[src/rtl/bop_multi_unit.sv]
`default_nettype none
// ============================================================================
//  Module   : bop_multi_unit
//  Purpose  : Tracks runs of sequential stores, records qualifying runs as
//             address ranges, and raises alarms on suspicious loads from them.
//  Revision : 1.0 - initial release
// ============================================================================
module bop_multi_unit #(
   parameter int NUM_TRACKERS   = 4,
   parameter int RANGE_DEPTH    = 8,
   parameter int MIN_RUN        = 16,
   parameter int TIMEOUT        = 6,
   parameter int FIRST_BYTE_MIN = 8
) (
   input  logic                         clk_i,
   input  logic                         rst_i,
   input  logic                         en_i,
   input  logic                         clear_i,
   input  logic                         instr_valid_i,
   input  logic [31:0]                  pc_i,
   input  logic [2:0]                   mem_op_i,
   input  logic [4:0]                   rs1_i,
   input  logic [4:0]                   rd_i,
   input  logic [31:0]                  addr_i,
   input  logic [31:0]                  wdata_i,
   output logic                         load_hit_o,
   output logic                         chain_alarm_o,
   output logic                         first_byte_alarm_o,
   output logic [31:0]                  alarm_addr_o,
   output logic [$clog2(RANGE_DEPTH):0] range_count_o,
   output logic                         drop_o
);

   localparam logic [2:0] c_OP_LB = 3'd1;
   localparam logic [2:0] c_OP_LW = 3'd2;
   localparam logic [2:0] c_OP_SB = 3'd3;
   localparam logic [2:0] c_OP_SH = 3'd4;
   localparam logic [2:0] c_OP_SW = 3'd5;
   localparam int         c_DW    = (TIMEOUT > 0) ? $clog2(TIMEOUT + 1) : 1;
   localparam int         c_PW    = $clog2(RANGE_DEPTH);
   localparam int         c_CW    = c_PW + 1;
   localparam logic [c_DW-1:0] c_DATE_INIT = c_DW'(TIMEOUT);

   // Tracker state
   logic [NUM_TRACKERS-1:0] r_active;
   logic [NUM_TRACKERS-1:0] r_pending;
   logic [31:0]             r_start     [NUM_TRACKERS];
   logic [31:0]             r_end       [NUM_TRACKERS];
   logic [31:0]             r_count     [NUM_TRACKERS];
   logic [31:0]             r_same      [NUM_TRACKERS];
   logic [31:0]             r_last_data [NUM_TRACKERS];
   logic [c_DW-1:0]         r_date      [NUM_TRACKERS];

   // Range table and its write stage
   logic [31:0]             r_tab_start [RANGE_DEPTH];
   logic [31:0]             r_tab_end   [RANGE_DEPTH];
   logic [RANGE_DEPTH-1:0]  r_tab_valid;
   logic [c_PW-1:0]         r_wr_ptr;
   logic                    r_wr_valid;
   logic [31:0]             r_wr_start;
   logic [31:0]             r_wr_end;

   logic [31:0]             r_last_pc;
   logic [4:0]              r_last_reg;

   logic                    w_accept, w_store, w_other;
   logic [31:0]             w_size, w_mask, w_new_end;
   logic [NUM_TRACKERS-1:0] w_ext_sel, w_alloc_sel, w_cmt_sel, w_qual;
   logic                    w_found_ext, w_found_free, w_found_cmt, w_drop;
   logic [31:0]             w_cmt_start, w_cmt_end;
   logic                    w_hit, w_fb, w_lookup, w_lw, w_lb, w_chain, w_fb_alarm;

   always_comb begin
      w_accept = instr_valid_i && en_i && (pc_i != r_last_pc);
      w_size   = 32'd0;
      w_mask   = 32'd0;
      case (mem_op_i)
         c_OP_SB: begin w_size = 32'd1; w_mask = 32'h0000_00FF; end
         c_OP_SH: begin w_size = 32'd2; w_mask = 32'h0000_FFFF; end
         c_OP_SW: begin w_size = 32'd4; w_mask = 32'hFFFF_FFFF; end
         default: begin end
      endcase
      // Stack- and frame-pointer based stores are never tracked
      w_store   = w_accept && (w_size != 32'd0) && (rs1_i != 5'd2) && (rs1_i != 5'd8);
      w_other   = w_accept && !w_store;
      w_new_end = addr_i + w_size - 32'd1;
   end

   // Lowest-index priority picks for extend, allocate and commit
   always_comb begin
      w_found_ext  = 1'b0;
      w_found_free = 1'b0;
      w_found_cmt  = 1'b0;
      w_ext_sel    = '0;
      w_alloc_sel  = '0;
      w_cmt_sel    = '0;
      w_qual       = '0;
      w_cmt_start  = 32'd0;
      w_cmt_end    = 32'd0;
      for (int i = 0; i < NUM_TRACKERS; i++) begin
         w_qual[i] = (r_count[i] > 32'(MIN_RUN)) && (r_same[i] < r_count[i]);
         if (!w_found_ext && w_store && r_active[i] && !r_pending[i] &&
             ((r_end[i] + 32'd1) == addr_i)) begin
            w_ext_sel[i] = 1'b1;
            w_found_ext  = 1'b1;
         end
         if (!w_found_free && !r_active[i]) begin
            w_alloc_sel[i] = 1'b1;
            w_found_free   = 1'b1;
         end
         if (!w_found_cmt && r_pending[i] && w_qual[i]) begin
            w_cmt_sel[i] = 1'b1;
            w_found_cmt  = 1'b1;
            w_cmt_start  = r_start[i];
            w_cmt_end    = r_end[i];
         end
      end
      if (!w_store || w_found_ext) begin
         w_alloc_sel = '0;
      end
      w_drop = w_store && !w_found_ext && !w_found_free;
   end

   always_comb begin
      w_hit = 1'b0;
      w_fb  = 1'b0;
      for (int j = 0; j < RANGE_DEPTH; j++) begin
         if (r_tab_valid[j] && (addr_i >= r_tab_start[j]) && (addr_i <= r_tab_end[j])) begin
            w_hit = 1'b1;
         end
         if (r_tab_valid[j] && (addr_i == r_tab_start[j]) &&
             ((r_tab_end[j] - r_tab_start[j] + 32'd1) > 32'(FIRST_BYTE_MIN))) begin
            w_fb = 1'b1;
         end
      end
      w_lookup   = w_accept && (rs1_i != 5'd2);
      w_lw       = w_lookup && (mem_op_i == c_OP_LW);
      w_lb       = w_lookup && (mem_op_i == c_OP_LB);
      w_chain    = w_lw && !w_hit && (rs1_i == r_last_reg) && load_hit_o;
      w_fb_alarm = w_lb && w_fb;
   end

   always_ff @(posedge clk_i) begin
      if (rst_i || clear_i) begin
         r_active  <= '0;
         r_pending <= '0;
         for (int i = 0; i < NUM_TRACKERS; i++) begin
            r_start[i]     <= 32'd0;
            r_end[i]       <= 32'd0;
            r_count[i]     <= 32'd0;
            r_same[i]      <= 32'd0;
            r_last_data[i] <= 32'd0;
            r_date[i]      <= '0;
         end
      end else begin
         for (int i = 0; i < NUM_TRACKERS; i++) begin
            if (w_ext_sel[i]) begin
               r_end[i]       <= w_new_end;
               r_count[i]     <= r_count[i] + w_size;
               r_date[i]      <= c_DATE_INIT;
               r_last_data[i] <= wdata_i;
               if (((wdata_i ^ r_last_data[i]) & w_mask) == 32'd0) begin
                  r_same[i] <= r_same[i] + w_size;
               end
            end else if (w_alloc_sel[i]) begin
               r_active[i]    <= 1'b1;
               r_pending[i]   <= 1'b0;
               r_start[i]     <= addr_i;
               r_end[i]       <= w_new_end;
               r_count[i]     <= w_size;
               r_same[i]      <= w_size;
               r_date[i]      <= c_DATE_INIT;
               r_last_data[i] <= wdata_i;
            end else if (r_pending[i]) begin
               // Non-qualifying runs retire at once; qualifying ones wait their turn
               if (w_cmt_sel[i] || !w_qual[i]) begin
                  r_active[i]  <= 1'b0;
                  r_pending[i] <= 1'b0;
               end
            end else if (w_other && r_active[i]) begin
               if (r_date[i] == '0) begin
                  r_pending[i] <= 1'b1;
               end else begin
                  r_date[i] <= r_date[i] - c_DW'(1);
               end
            end
         end
      end
   end

   always_ff @(posedge clk_i) begin
      if (rst_i || clear_i) begin
         r_tab_valid   <= '0;
         r_wr_ptr      <= '0;
         r_wr_valid    <= 1'b0;
         range_count_o <= '0;
      end else begin
         r_wr_valid <= |w_cmt_sel;
         if (r_wr_valid) begin
            r_tab_valid[r_wr_ptr] <= 1'b1;
            r_wr_ptr              <= r_wr_ptr + c_PW'(1);
            if (range_count_o != c_CW'(RANGE_DEPTH)) begin
               range_count_o <= range_count_o + c_CW'(1);
            end
         end
      end
   end

   // Table payload carries no reset; the valid bits gate every use
   always_ff @(posedge clk_i) begin
      r_wr_start <= w_cmt_start;
      r_wr_end   <= w_cmt_end;
      if (r_wr_valid) begin
         r_tab_start[r_wr_ptr] <= r_wr_start;
         r_tab_end[r_wr_ptr]   <= r_wr_end;
      end
   end

   always_ff @(posedge clk_i) begin
      if (rst_i || clear_i) begin
         r_last_pc          <= 32'd0;
         r_last_reg         <= 5'd0;
         load_hit_o         <= 1'b0;
         chain_alarm_o      <= 1'b0;
         first_byte_alarm_o <= 1'b0;
         alarm_addr_o       <= 32'd0;
         drop_o             <= 1'b0;
      end else begin
         drop_o <= w_drop;
         if (w_accept) begin
            r_last_pc <= pc_i;
         end
         if (w_lw) begin
            if (w_hit) begin
               load_hit_o <= 1'b1;
               r_last_reg <= rd_i;
            end else if (w_chain) begin
               chain_alarm_o <= 1'b1;
            end else begin
               load_hit_o <= 1'b0;
               r_last_reg <= 5'd0;
            end
         end
         if (w_fb_alarm) begin
            first_byte_alarm_o <= 1'b1;
         end
         if ((w_chain || w_fb_alarm) && !chain_alarm_o && !first_byte_alarm_o) begin
            alarm_addr_o <= addr_i;
         end
      end
   end

endmodule
`default_nettype wire

[config.mk]
export PLATFORM = asap7
export DESIGN_NAME = bop_multi_unit
export DESIGN_NICKNAME = d
export VERILOG_FILES = /design/src/rtl/bop_multi_unit.sv
export SDC_FILE = /design/constraint.sdc
export NUM_CORES = 2
export LEC_CHECK = 0
export BUFFER_PORTS_ARGS = -buffer_cell BUFx2_ASAP7_75t_R
export CAP_MARGIN = 20
export CORE_MARGIN = 1
export CORE_UTILIZATION = 45
export CORNER = BC
export CTS_CLUSTER_SIZE = 16
export DETAILED_ROUTE_END_ITERATION = 10
export SLEW_MARGIN = 5
export SYNTH_ARGS = -nofsm -noshare
export SYNTH_HDL_FRONTEND = slang
export SYNTH_SLANG_ARGS = --single-unit
[constraint.sdc]
# times in ps, capacitances in fF
create_clock -name clk_i -period 910 [get_ports clk_i]
set_clock_uncertainty 10 [all_clocks]
set_input_delay 136.5 -clock clk_i [delete_from_list [all_inputs] [get_ports clk_i]]
set_output_delay 136.5 -clock clk_i [all_outputs]
set_load 0.5 [all_outputs]
==> metrics.md <==
| Metric | Value |
|---|---|
| Outcome | completed |
| Slew HR | ~2.0% |
| Mapped Cells | 12390 |
| Min Clock Period, post-route | ~740 ps |
| Buf/Inv on CP | 0 |
| CTS root buf | BUFx16f |
| Cell Chain, Critical Path | XOR2x2 > AND3x1 > FAx1 > OR4x1 > AO22x1 > AO33x2 > OR4x1 > OR5x1 > OR5x1 > OR5x1 > OR5x1 > OR5x1 > OR4x1 > AOI22x1 > AND5x1 > OA21x2 > NOR2x1 > OA211x2 |
| Commonest register cell after synthesis | DFFHQNx1 |
| Synth-to-Final Area Change | 0.420% |
| # port buffers | around 150 |
| Clock transition at the registers of the reported paths | 12 ps |
| Iter 0 DRT Violations | 3034 |
| Mapped Avg Cell Area | 0.124 sq um |
| Worst min path class | reg -> reg |
| Fin crit share | 81.3% |
| Required time of the critical path | ~1000 ps |
| Worst EP arrival | 827 ps |
| Share of Yosys cell area claimed by the top area cell type | 25.1% |
| Largest cells by area after synthesis | DFFHQNx1 (25%), XNOR2x2 (9.6%), XOR2x2 (5.5%) |
| Worst Setup Path Type | reg -> reg |
| Pwr dens | 3320 nW/um^2 |
| Peak VDD IR | 2.07 mV |
| Cts repair resizes | 0 |
| Io pins | 154 |
| MaxCap Viol Count | 0 |
| Routed wire length | 45.2 mm |
| Slowest CP cell | NOR2x1 |
| Peak Freq | 1350 MHz |
| CTS tree | done |
| CTS H-tree lvls | 3 |
| Post-route setup TNS | 0 ps |
| Syn Std Cell Area | 1540 sq um |
| Commonest cells post-synth | DFFHQNx1 (1325), INVx1 (1169), BUFx2 (1037) |
| DIE AREA | 3650 sq um |
| Via count | 118667 |
| Count leader, synth | DFFHQNx1 |
| Least-Margin Pin Slew | 313 ps |
| Crit-path max FO | 33 |
| RSZ-0062 raised after global routing | false |
| DR pass1 iterations | 5 |
| Chip Width | 60.4 um |
| Post-DP HPWL | 32.4 mm |
| Seq cells post-synth | approximately 1300 |
| M4 routed WL | around 5.4 mm |
| First-pass GRT wire length | 63.4 mm |
| Hold slack | ~20 ps |
| Final hold vios | 0 |
| Total congestion overflow | 0 |
| CP delay by family, top | simple AND/OR/NAND/NOR gates |
| DR WL/cell | 3.66 um |
| Leak | 1150 nW |
| Syn Nets | 12531 |
| P_sw | 0.00119 W |
| Cell taking the most area after synthesis | DFFHQNx1 |
| Vias in the first global route | between 100k and 150k |
| Largest registers | r_tab_end (256), r_tab_start (256) |
| Worst setup SP type | flip-flop |
| M3 wire length | 21.6 mm |
| Crit-path max cell delay | between 80 and 90 ps |
| Share of layout cells above drive strength 1 | 37.6% |
| CTS Buf Count | 97 |
| CTS hold repair buffers | 0 |
| Final-layout fill cell count | 16615 |
| Initial Utilization | 45.1% |
| Fin. max-slew vios | 0 |
| Combinational group share of total power | about an eighth |
| Clock Sinks | 1325 |
| Clock Power Share | 44.2% |
| Final #Nets | about 12000 |
| Core area | 3400 sq um |
| Postcts setup bufs | 0 |
| ANT nets after route | 0 |
| Clk Latency, worst-skew pair | 108 ps |
| Yosys warns | 1 |
| CP endpoint kind | flip-flop |
| M2 Wirelength | 16.8 mm |
| Rows | about 220 |
| Net Sw Frac | 23.2% |
| DRC | 0 |
| Ant diodes | 0 |
| Crit path top cell by count | OR5x1 |
| Post-synth ARST share | 0% |
| Post-synthesis sequential area ratio | 25.1% |
| Clk buf depth | 4 |
| Pin count of the biggest net entering global routing | between 100 and 150 |
| Distinct cells, synth | 50 |
| Via density | 9.61 |
| Finish-stage setup viols | 0 |
| Die height | roughly 60 um |
| Pint | 0.00393 W |
| Flop pwr share | between 40% and 50% |
| Placer Congestion | 0.635 |
| Gr usage total | between 10 and 15% |
==> final cells by class <==
class | instances | area [sq um] | share of cell area, %
Multi-Input combinational cell | 8824 | 1020 | 66.2
Clock buffer | 105 | 42.2 | 2.73
Inverter | 1170 | 51.2 | 3.32
Timing Repair Buffer | 271 | 22.6 | 1.47
Tap cell | 650 | 19.0 | 1.23
Clock inverter | 4 | 0.554 | 0.0359
Sequential cell | 1325 | 386 | 25.0
==> per-stage QoR <==
step                total power (W)  setup WS [ps]  cells  instance area [sq um]  utilization (%)
floorplan                   0.00282           95.0  12390                   1540                -
global placement            0.00291            101  12238                   1500             44.0
detailed placement          0.00291            103  12238                   1500             44.0
CTS                         0.00512            181  12347                   1540             45.3
global route                0.00521            158  12349                   1540             45.3
finish                      0.00512            170  12349                   1540             45.3
==> worst register-to-register path, stage delays in order, from the launching register on <==
cell and delay [ps]:
DFFHQNx1 55, XOR2x2 36, AND3x1 28, FAx1 32
OR4x1 37, AO22x1 21, AO33x2 28, OR4x1 26
OR5x1 33, OR5x1 28, OR5x1 33, OR5x1 36
OR5x1 28, OR4x1 34, AOI22x1 14, AND5x1 49
OA21x2 69, NOR2x1 89, OA211x2 58
==> power groups by stage <==
stage	combinational, W	clock (W)	sequential [W]
after floorplan	0.000522	0	0.00230
after global placement	0.000594	0	0.00232
after detailed placement	0.000597	0	0.00232
after CTS	0.000599	0.00227	0.00225
after global routing	0.000623	0.00234	0.00225
final	0.000608	0.00226	0.00225
==> worst paths after layout <==
path / startpoint / depth (start not counted) / slack, ps / to
worst max-delay path: r_tab_end[4][1] / 18 / 170 / alarm_addr_o[16]
worst max register to register: r_tab_end[4][1] / 18 / 170 / alarm_addr_o[16]
worst min-delay path: r_start[3][24] / 1 / 20 / r_wr_start[24]
worst min register to register: r_start[3][24] / 1 / 20 / r_wr_start[24]
==> cell families (layout without fill, tap and decap cells) <==
logic type / after synthesis / after routing / synth area share (%)
compound gates: 3798 / 3798 / 28.6
xor+xnor: 1443 / 1443 / 15.1
fa+ha+maj: 258 / 258 / 2.33
buf+inv: 2241 / 1550 / 8.47
flops: 1325 / 1325 / 25.1
simple gates: 3325 / 3325 / 20.4
==> layout by cell type (no fill, tap or decap), drive strengths merged, types with 190 or more instances in the layout <==
cell type     n
AND2        583
OR3         428
XNOR2       919
AO22        257
OA211       580
OA21        808
NAND2       743
AND5        267
INV        1174
BUF         376
MAJ         231
AOI21       244
DFFHQN     1325
AND3        358
AO21        757
NOR2        190
OAI21       334
XOR2        524
OR4         227
==> metal layers <==
metal	GRT usage, %	vias up	part of all wire [%]
M1	-	42531	-
M2	33.0	67250	37
M3	28.2	8255	48
M4	4.20	623	12
M5	2.84	8	3.1
M6	0	0	0.024
M7	0	-	0
No activity file was read; power rests on OpenSTA's default activity.
